File: config.mk
export PLATFORM = asap7
export DESIGN_NAME = fft_bar_levels_flat
export DESIGN_NICKNAME = d
export VERILOG_FILES = /design/src/rtl/fft_vis_pkg.sv /design/src/rtl/fft_bar_levels_if.sv /design/src/rtl/cplx_mag_approx.sv /design/src/rtl/fft_bar_levels.sv /design/src/flat_wrapper.sv
export SDC_FILE = /design/constraint.sdc
export NUM_CORES = 1
export LEC_CHECK = 0
export BUFFER_PORTS_ARGS = -buffer_cell BUFx2_ASAP7_75t_R
export CORE_AREA = 1 1 31.5 24.1
export CORNER = TC
export DETAILED_ROUTE_END_ITERATION = 6
export DIE_AREA = 0 0 32.5 25.1
export GPL_ROUTABILITY_DRIVEN = 1
export PLACE_DENSITY = 0.72
export SETUP_SLACK_MARGIN = 50.0
export SLEW_MARGIN = 20
export SYNTH_ARGS = -nofsm -noshare
export SYNTH_HDL_FRONTEND = slang
export SYNTH_SLANG_ARGS = --single-unit
export TNS_END_PERCENT = 100
File: constraint.sdc
# times in ps, capacitances in fF
create_clock -name clk -period 2700 [get_ports clk]
set_input_delay 135 -clock clk [delete_from_list [all_inputs] [get_ports clk]]
set_output_delay 135 -clock clk [all_outputs]
set_load 0.5 [all_outputs]
File: src/rtl/fft_vis_pkg.sv
// Shared types and widths for the FFT visualizer bar-level path.
package fft_vis_pkg;

  localparam int CPLX_W = 36;
  localparam int HALF_W = 18;
  localparam int MAG_W  = 19;

  typedef struct packed {
    logic signed [HALF_W-1:0] re;
    logic signed [HALF_W-1:0] im;
  } cplx_t;

  typedef enum logic [1:0] {IDLE, CALC, DRAIN, PUBLISH} state_t;

endpackage

File: src/rtl/fft_bar_levels_if.sv
// FFT-result / bar-level bus between the FFT core side and fft_bar_levels.
// FFT_BAR_PEAK_HOLD_EN adds the peak_levels signal.
interface fft_bar_levels_if #(
  parameter int NUM_BINS = 16,
  parameter int NUM_BARS = 8,
  parameter int LEVEL_W  = 4
);
  import fft_vis_pkg::*;

  logic                         fft_done;
  logic [NUM_BINS*CPLX_W-1:0]   bins_in;
  logic [NUM_BARS*LEVEL_W-1:0]  bar_levels;
  logic                         bars_valid;
  logic                         busy;
  logic                         overrun;
`ifdef FFT_BAR_PEAK_HOLD_EN
  logic [NUM_BARS*LEVEL_W-1:0]  peak_levels;

  modport master (output fft_done, bins_in,
                  input  bar_levels, bars_valid, busy, overrun, peak_levels);
  modport slave  (input  fft_done, bins_in,
                  output bar_levels, bars_valid, busy, overrun, peak_levels);
`else
  modport master (output fft_done, bins_in,
                  input  bar_levels, bars_valid, busy, overrun);
  modport slave  (input  fft_done, bins_in,
                  output bar_levels, bars_valid, busy, overrun);
`endif

endinterface

File: src/rtl/cplx_mag_approx.sv
// Combinational complex magnitude estimate: saturating |re|,|im| then
// alpha-max-beta-min with alpha=1, beta=1/4+1/8.
module cplx_mag_approx
  import fft_vis_pkg::*;
(
  input  cplx_t             bin_i,
  output logic [MAG_W-1:0]  mag_o
);

  function automatic logic [HALF_W-2:0] sat_abs(input logic signed [HALF_W-1:0] x);
    // The most negative code has no positive twin, so clip it to full scale.
    if (x == {1'b1, {(HALF_W-1){1'b0}}}) return '1;
    else if (x < 0)                      return (HALF_W-1)'(-x);
    else                                 return (HALF_W-1)'(x);
  endfunction

  logic [HALF_W-2:0] abs_re, abs_im, mx, mn;

  assign abs_re = sat_abs(bin_i.re);
  assign abs_im = sat_abs(bin_i.im);
  assign mx     = (abs_re >= abs_im) ? abs_re : abs_im;
  assign mn     = (abs_re >= abs_im) ? abs_im : abs_re;
  assign mag_o  = MAG_W'(mx) + MAG_W'(mn >> 2) + MAG_W'(mn >> 3);

endmodule

File: src/rtl/fft_bar_levels.sv
// Converts FFT bins 0..NUM_BARS-1 into log-scaled bar heights, one bin per cycle.
// FFT_BAR_PEAK_HOLD_EN adds decaying peak-hold levels.
module fft_bar_levels
  import fft_vis_pkg::*;
#(
  parameter int NUM_BINS  = 16,
  parameter int NUM_BARS  = 8,
  parameter int LEVEL_W   = 4,
  parameter int MAX_LEVEL = 15,
  parameter int LOG_FLOOR = 4
`ifdef FFT_BAR_PEAK_HOLD_EN
  , parameter int DECAY_FRAMES = 2
`endif
) (
  input  logic            clk,
  input  logic            reset,
  fft_bar_levels_if.slave bus
);

  localparam int IDX_W = (NUM_BARS > 1) ? $clog2(NUM_BARS) : 1;
  localparam logic [IDX_W-1:0] LAST_IDX = IDX_W'(NUM_BARS - 1);

  state_t                      state_q, state_d;
  logic                        done_q, rise;
  cplx_t                       snap_q   [NUM_BARS];
  logic [LEVEL_W-1:0]          shadow_q [NUM_BARS];
  logic [IDX_W-1:0]            idx_q;
  logic [MAG_W-1:0]            mag_q, mag_w;
  logic [NUM_BARS*LEVEL_W-1:0] bar_q;
  logic                        valid_q, busy_q, overrun_q;

  function automatic logic [LEVEL_W-1:0] mag_to_level(input logic [MAG_W-1:0] m);
    int pos;
    int lvl;
    pos = -1;
    for (int i = 0; i < MAG_W; i++) if (m[i]) pos = i;
    if (pos < 0) return '0;
    lvl = pos + 1 - LOG_FLOOR;
    if (lvl < 0)              lvl = 0;
    else if (lvl > MAX_LEVEL) lvl = MAX_LEVEL;
    return LEVEL_W'(lvl);
  endfunction

  assign rise = bus.fft_done & ~done_q;

  generate
    if (NUM_BARS < NUM_BINS) begin : g_unused_bins
      logic unused_bins;
      assign unused_bins = ^bus.bins_in[NUM_BINS*CPLX_W-1:NUM_BARS*CPLX_W];
    end
  endgenerate

  cplx_mag_approx u_mag (
    .bin_i (snap_q[idx_q]),
    .mag_o (mag_w)
  );

  always_ff @(posedge clk or posedge reset) begin
    if (reset) state_q <= IDLE;
    else       state_q <= state_d;
  end

  always_comb begin
    // NOTE: defaulting state_d first means every path assigns it, so no latch is inferred.
    state_d = state_q;
    case (state_q)
      IDLE:    if (rise) state_d = CALC;
      CALC:    if (idx_q == LAST_IDX) state_d = DRAIN;
      DRAIN:   state_d = PUBLISH;
      PUBLISH: state_d = IDLE;
      default: state_d = IDLE;
    endcase
  end

  always_ff @(posedge clk or posedge reset) begin
    if (reset) begin
      done_q    <= 1'b0;
      idx_q     <= '0;
      mag_q     <= '0;
      bar_q     <= '0;
      valid_q   <= 1'b0;
      busy_q    <= 1'b0;
      overrun_q <= 1'b0;
      // NOTE: snapshot and shadow are small register arrays, so clearing them on reset is cheap.
      for (int k = 0; k < NUM_BARS; k++) begin
        snap_q[k]   <= '0;
        shadow_q[k] <= '0;
      end
    end else begin
      // NOTE: non-blocking updates let every register see pre-edge values of the others.
      done_q    <= bus.fft_done;
      valid_q   <= 1'b0;
      overrun_q <= rise && (state_q != IDLE);
      case (state_q)
        IDLE: if (rise) begin
          for (int k = 0; k < NUM_BARS; k++)
            snap_q[k] <= cplx_t'(bus.bins_in[CPLX_W*k +: CPLX_W]);
          idx_q  <= '0;
          busy_q <= 1'b1;
        end
        CALC: begin
          mag_q <= mag_w;
          idx_q <= idx_q + 1'b1;
          // mag_q holds the previous bin's magnitude once the pipeline is primed.
          if (idx_q != '0) shadow_q[idx_q - 1'b1] <= mag_to_level(mag_q);
        end
        DRAIN: shadow_q[NUM_BARS-1] <= mag_to_level(mag_q);
        PUBLISH: begin
          for (int k = 0; k < NUM_BARS; k++)
            bar_q[LEVEL_W*k +: LEVEL_W] <= shadow_q[k];
          valid_q <= 1'b1;
          busy_q  <= 1'b0;
        end
        default: ;
      endcase
    end
  end

  assign bus.bar_levels = bar_q;
  assign bus.bars_valid = valid_q;
  assign bus.busy       = busy_q;
  assign bus.overrun    = overrun_q;

`ifdef FFT_BAR_PEAK_HOLD_EN
  localparam int FC_W = (DECAY_FRAMES > 1) ? $clog2(DECAY_FRAMES) : 1;

  logic [FC_W-1:0]             frame_cnt_q;
  logic [NUM_BARS*LEVEL_W-1:0] peak_q;
  logic                        tick;

  assign tick = (frame_cnt_q == FC_W'(DECAY_FRAMES - 1));

  // Peaks rise instantly and fall one step every DECAY_FRAMES published frames.
  always_ff @(posedge clk or posedge reset) begin
    if (reset) begin
      frame_cnt_q <= '0;
      peak_q      <= '0;
    end else if (state_q == PUBLISH) begin
      frame_cnt_q <= tick ? '0 : frame_cnt_q + 1'b1;
      for (int k = 0; k < NUM_BARS; k++) begin
        if (shadow_q[k] >= peak_q[LEVEL_W*k +: LEVEL_W])
          peak_q[LEVEL_W*k +: LEVEL_W] <= shadow_q[k];
        else if (tick && (peak_q[LEVEL_W*k +: LEVEL_W] != '0))
          peak_q[LEVEL_W*k +: LEVEL_W] <= peak_q[LEVEL_W*k +: LEVEL_W] - 1'b1;
      end
    end
  end

  assign bus.peak_levels = peak_q;
`endif

endmodule

File: src/flat_wrapper.sv
// flat-port wrapper written by rule: the top's interface ports become plain ports
module fft_bar_levels_flat import fft_vis_pkg::*;
#(
  parameter int NUM_BINS  = 16,
  parameter int NUM_BARS  = 8,
  parameter int LEVEL_W   = 4,
  parameter int MAX_LEVEL = 15,
  parameter int LOG_FLOOR = 4

)
  (clk, reset, bus_fft_done, bus_bins_in, bus_bar_levels, bus_bars_valid, bus_busy, bus_overrun);
  fft_bar_levels_if #(.NUM_BINS(NUM_BINS), .NUM_BARS(NUM_BARS), .LEVEL_W(LEVEL_W)) bus_i ();
  input  logic clk;
  input  logic reset;
  input wire logic [$bits(bus_i.fft_done)-1:0] bus_fft_done;
  input wire logic [$bits(bus_i.bins_in)-1:0] bus_bins_in;
  output wire logic [$bits(bus_i.bar_levels)-1:0] bus_bar_levels;
  output wire logic [$bits(bus_i.bars_valid)-1:0] bus_bars_valid;
  output wire logic [$bits(bus_i.busy)-1:0] bus_busy;
  output wire logic [$bits(bus_i.overrun)-1:0] bus_overrun;
  assign bus_i.fft_done = bus_fft_done;
  assign bus_i.bins_in = bus_bins_in;
  assign bus_bar_levels = bus_i.bar_levels;
  assign bus_bars_valid = bus_i.bars_valid;
  assign bus_busy = bus_i.busy;
  assign bus_overrun = bus_i.overrun;
  fft_bar_levels #(.NUM_BINS(NUM_BINS), .NUM_BARS(NUM_BARS), .LEVEL_W(LEVEL_W), .MAX_LEVEL(MAX_LEVEL), .LOG_FLOOR(LOG_FLOOR)) u_core (.clk(clk), .reset(reset), .bus(bus_i));
endmodule
==> flow_metrics.tcl <==
set metrics [dict create \
    cts_hold_buf 0 \
    startpoint_type "flop" \
    synth-seq-cells 379 \
    die_h_microns 25.10 \
    status "finished, final reports clean" \
    drive_gt1_share_pct 40.72 \
    row_count 85 \
    critPathMaxStageDelay_ps 119 \
    synth_compound_area_share_pct 23.95 \
    fin_nets 3459 \
    endpoint_kind "flop" \
    arrival_ps 1554 \
    start_util_pct 46.58 \
    io_buffers 325 \
    grt_max_degree 174 \
    h-tree-depth 1 \
    gp_congestion 0.5626 \
    via_per_inst 7.393 \
    drt_iter0_drc 618 \
    rr_worst_depth 30 \
    cp_max_fo 60 \
    holdCritPathClass "in -> reg" \
    finalHoldViolCount 0 \
    ant_nets 0 \
    first_pass_iters 5 \
    setup_viol 0 \
    synth-simple-area-share_pct 21.48 \
    grt_pass1_wl_microns 11300 \
    min_path_cells 1 \
    synth_comb_area_leader "compound AO/OA/AOI/OAI gates" \
    clk_latency_ps 103 \
    antennaDiodeCount 0 \
    cts_made_buffers 22 \
    multiInputGateArea_sq_um 163.4 \
    n_fill_cell 3537 \
    place_hpwl_microns 5379 \
    ys_seq_area_share_pct 44.13 \
    clock_path_buffers 3 \
    synth_xor_area_share_pct 3.058 \
    fin_tns_setup_ps 0 \
    dieArea_sq_um 815.8 \
    fin_skew_ps 15.47 \
    crit_path_frequent_cell "MAJx2" \
    wl_microns 7386 \
    vias 22890 \
    drv_cap 0 \
    timing.slew.headroom_pct 11.60 \
    cts_tree "done" \
    yosysUniqueCellTypes 49 \
    cts_resized 0 \
    grt_use_total_pct 10.57 \
    core_region_area_sq_um 699.0 \
    drc 0 \
    wl_per_cell_microns 2.386 \
    post-route-period-util_pct 54.69 \
    regArea_sq_um 143.7 \
    syn_area_sq_um 325.6 \
    period_minus_slack_ps 1477 \
    critical_path_required_ps 2777 \
    synth_adder_area_share_pct 1.702 \
    syn_to_final_growth_pct 14.86 \
    boundaryPins 614 \
    worst_slew_pin_slew_ps 282.9 \
    critPathKind "reg -> reg" \
    cts_setup_buffers 0 \
    avgSynthCellArea_sq_um 0.1437 \
    synth_cells 2266 \
    clk_pin_slew_ps 19 \
    die_x_microns 32.50 \
    cts-root-buf "BUFx8" \
    clkSinkCount 379 \
    crit_slowest_cell "OR5x1" \
    synth.yosys.warnings 1 \
    slew_violations 0 \
    rsz0062_at_grt "no" \
    fmax_mhz 677.2 \
    grt_pass1_vias 20770 \
    grt_overflow 0 \
]
## layout make-up
class	instances	share of cell area (%)
clock buffers	30	2.062
inverters	129	1.552
clock inverters	10	0.4444
multi-input cells	1605	43.70
well taps	213	1.661
flip-flops and latches	379	38.42
repair buffers	351	7.731
tie cells	379	4.433
## final timing paths
path | startpoint | slack [ps] | to
worst max-delay path | u_core.idx_q[0]$_DFFE_PP0P_ | 1223 | u_core.mag_q[11]$_DFFE_PP0P_
worst min-delay path | bus_fft_done | 40 | u_core.done_q$_DFF_PP0_
worst max register to register | u_core.idx_q[0]$_DFFE_PP0P_ | 1223 | u_core.mag_q[11]$_DFFE_PP0P_
worst min register to register | u_core.bus.busy$_DFFE_PP0P_ | 57 | u_core.bus.busy$_DFFE_PP0P_
max in group asynchronous | reset | 2283 | u_core.snap_q[70]$_DFFE_PP0P_
min in group asynchronous | reset | 50 | u_core.snap_q[262]$_DFFE_PP0P_
## per-layer routing
| layer | up-vias | routed length [microns] | GRT usage [%] |
|---|---|---|---|
| M7 | - | 0 | 0 |
| M6 | 0 | 0 | 0 |
| M5 | 0 | 296 | 2.568 |
| M4 | 259 | 897 | 2.690 |
| M3 | 1525 | 3432 | 20.15 |
| M2 | 12730 | 2759 | 26.64 |
| M1 | 8379 | - | - |
## registers in the layout, indices dropped and copies added, names as in the netlist
signal,count
u_core.shadow_q,32
u_core.mag_q,18
u_core.done_q,1
u_core.bus.busy,1
u_core.idx_q,3
u_core.bus.overrun,1
u_core.bus.bar_levels,32
u_core.snap_q,288
u_core.state_q,2
u_core.bus.bars_valid,1
## cell usage in the layout, fill, tap and decap left out, types with 5 or more instances in the layout
cell type      n
BUFx8          8
TIEHIx1      379
INVx1        125
AOI21x1       22
AO22x1         5
OA31x2         9
FAx1          13
OR5x1          5
NAND2x1      464
INVx3          5
XOR2x2        14
OA21x2       391
AND3x1        20
DFFASRHQNx1  379
OA22x2        37
OA211x2       55
OR3x1         40
BUFx16f       21
OR2x2         23
OAI22x1       13
MAJx2         22
AO21x1       152
BUFx24         6
NOR2x1        27
AO32x1         6
XNOR2x2       47
BUFx2        328
BUFx3         12
OR4x1         20
AND4x1         8
AND2x2       166
OAI21x1       12
## synth_stat cells (all sizes together)
library cell | number | area share [%]
NOR3 | 1 | 0.049
OA221 | 2 | 0.14
OR2 | 23 | 0.62
AO221 | 3 | 0.13
OAI21 | 12 | 0.43
OA22 | 37 | 1.7
OR3 | 41 | 1.1
AO32 | 6 | 0.21
OR4 | 21 | 0.66
NAND3 | 3 | 0.15
AOI21 | 22 | 0.79
AO22 | 6 | 0.25
DFFASRHQN | 379 | 44
NOR2 | 28 | 0.77
AO21 | 152 | 4.1
AOI22 | 3 | 0.13
AND3 | 20 | 0.54
AO211 | 4 | 0.29
OA21 | 391 | 12
BUF | 152 | 3.9
TIEHI | 1 | 0.013
OA31 | 9 | 0.60
XOR2 | 14 | 0.69
INV | 129 | 1.8
OR5 | 5 | 0.18
AOI211 | 2 | 0.11
AND5 | 4 | 0.14
AO33 | 1 | 0.045
XNOR2 | 48 | 2.4
AO31 | 2 | 0.14
AOI221 | 2 | 0.13
MAJ | 22 | 0.89
FA | 13 | 0.81
AND2 | 166 | 4.5
OAI22 | 13 | 0.58
OA211 | 55 | 2.0
NAND2 | 466 | 13
AND4 | 8 | 0.25
## critical path, delay by kind of cell (launching register included)
kind | cells | cell delay, ps
buffers and inverters | 5 | 280
AND/OR/NAND/NOR | 8 | 388
adder cells (fa/ha/maj) | 7 | 286
flip-flops | 1 | 89
XOR/XNOR | 1 | 32
AO/OA/AOI/OAI | 9 | 302
## per-stage QoR
stage / setup slack (ps) / util [%] / std cells / hold WS, ps / instance area, sq um
finish: 1223 / 53.50 / 3096 / 39.95 / 374.0
global route: 1183 / 53.50 / 3096 / 38.27 / 374.0
CTS: 1162 / 53.01 / 3086 / 39.81 / 370.5
detailed placement: 1165 / 51.67 / 3046 / 58.58 / 361.1
global placement: 1185 / 51.67 / 3046 / 57.21 / 361.1
floorplan: 1511 / - / 2644 / 55.14 / 342.1
## kinds of logic after synthesis
| logic type | count (synthesis) |
|---|---|
| and+or+nand+nor | 786 |
| AOI/OAI and AO/OA | 722 |
| DFF | 379 |
| buffers and inverters | 281 |
| xor gates and xnor gates | 62 |
| adders and majority gates | 35 |
| other | 1 |
Power is left out: the tool's default activity adds up to more than one toggle a clock period on the data nets, which glitch-free logic cannot reach.
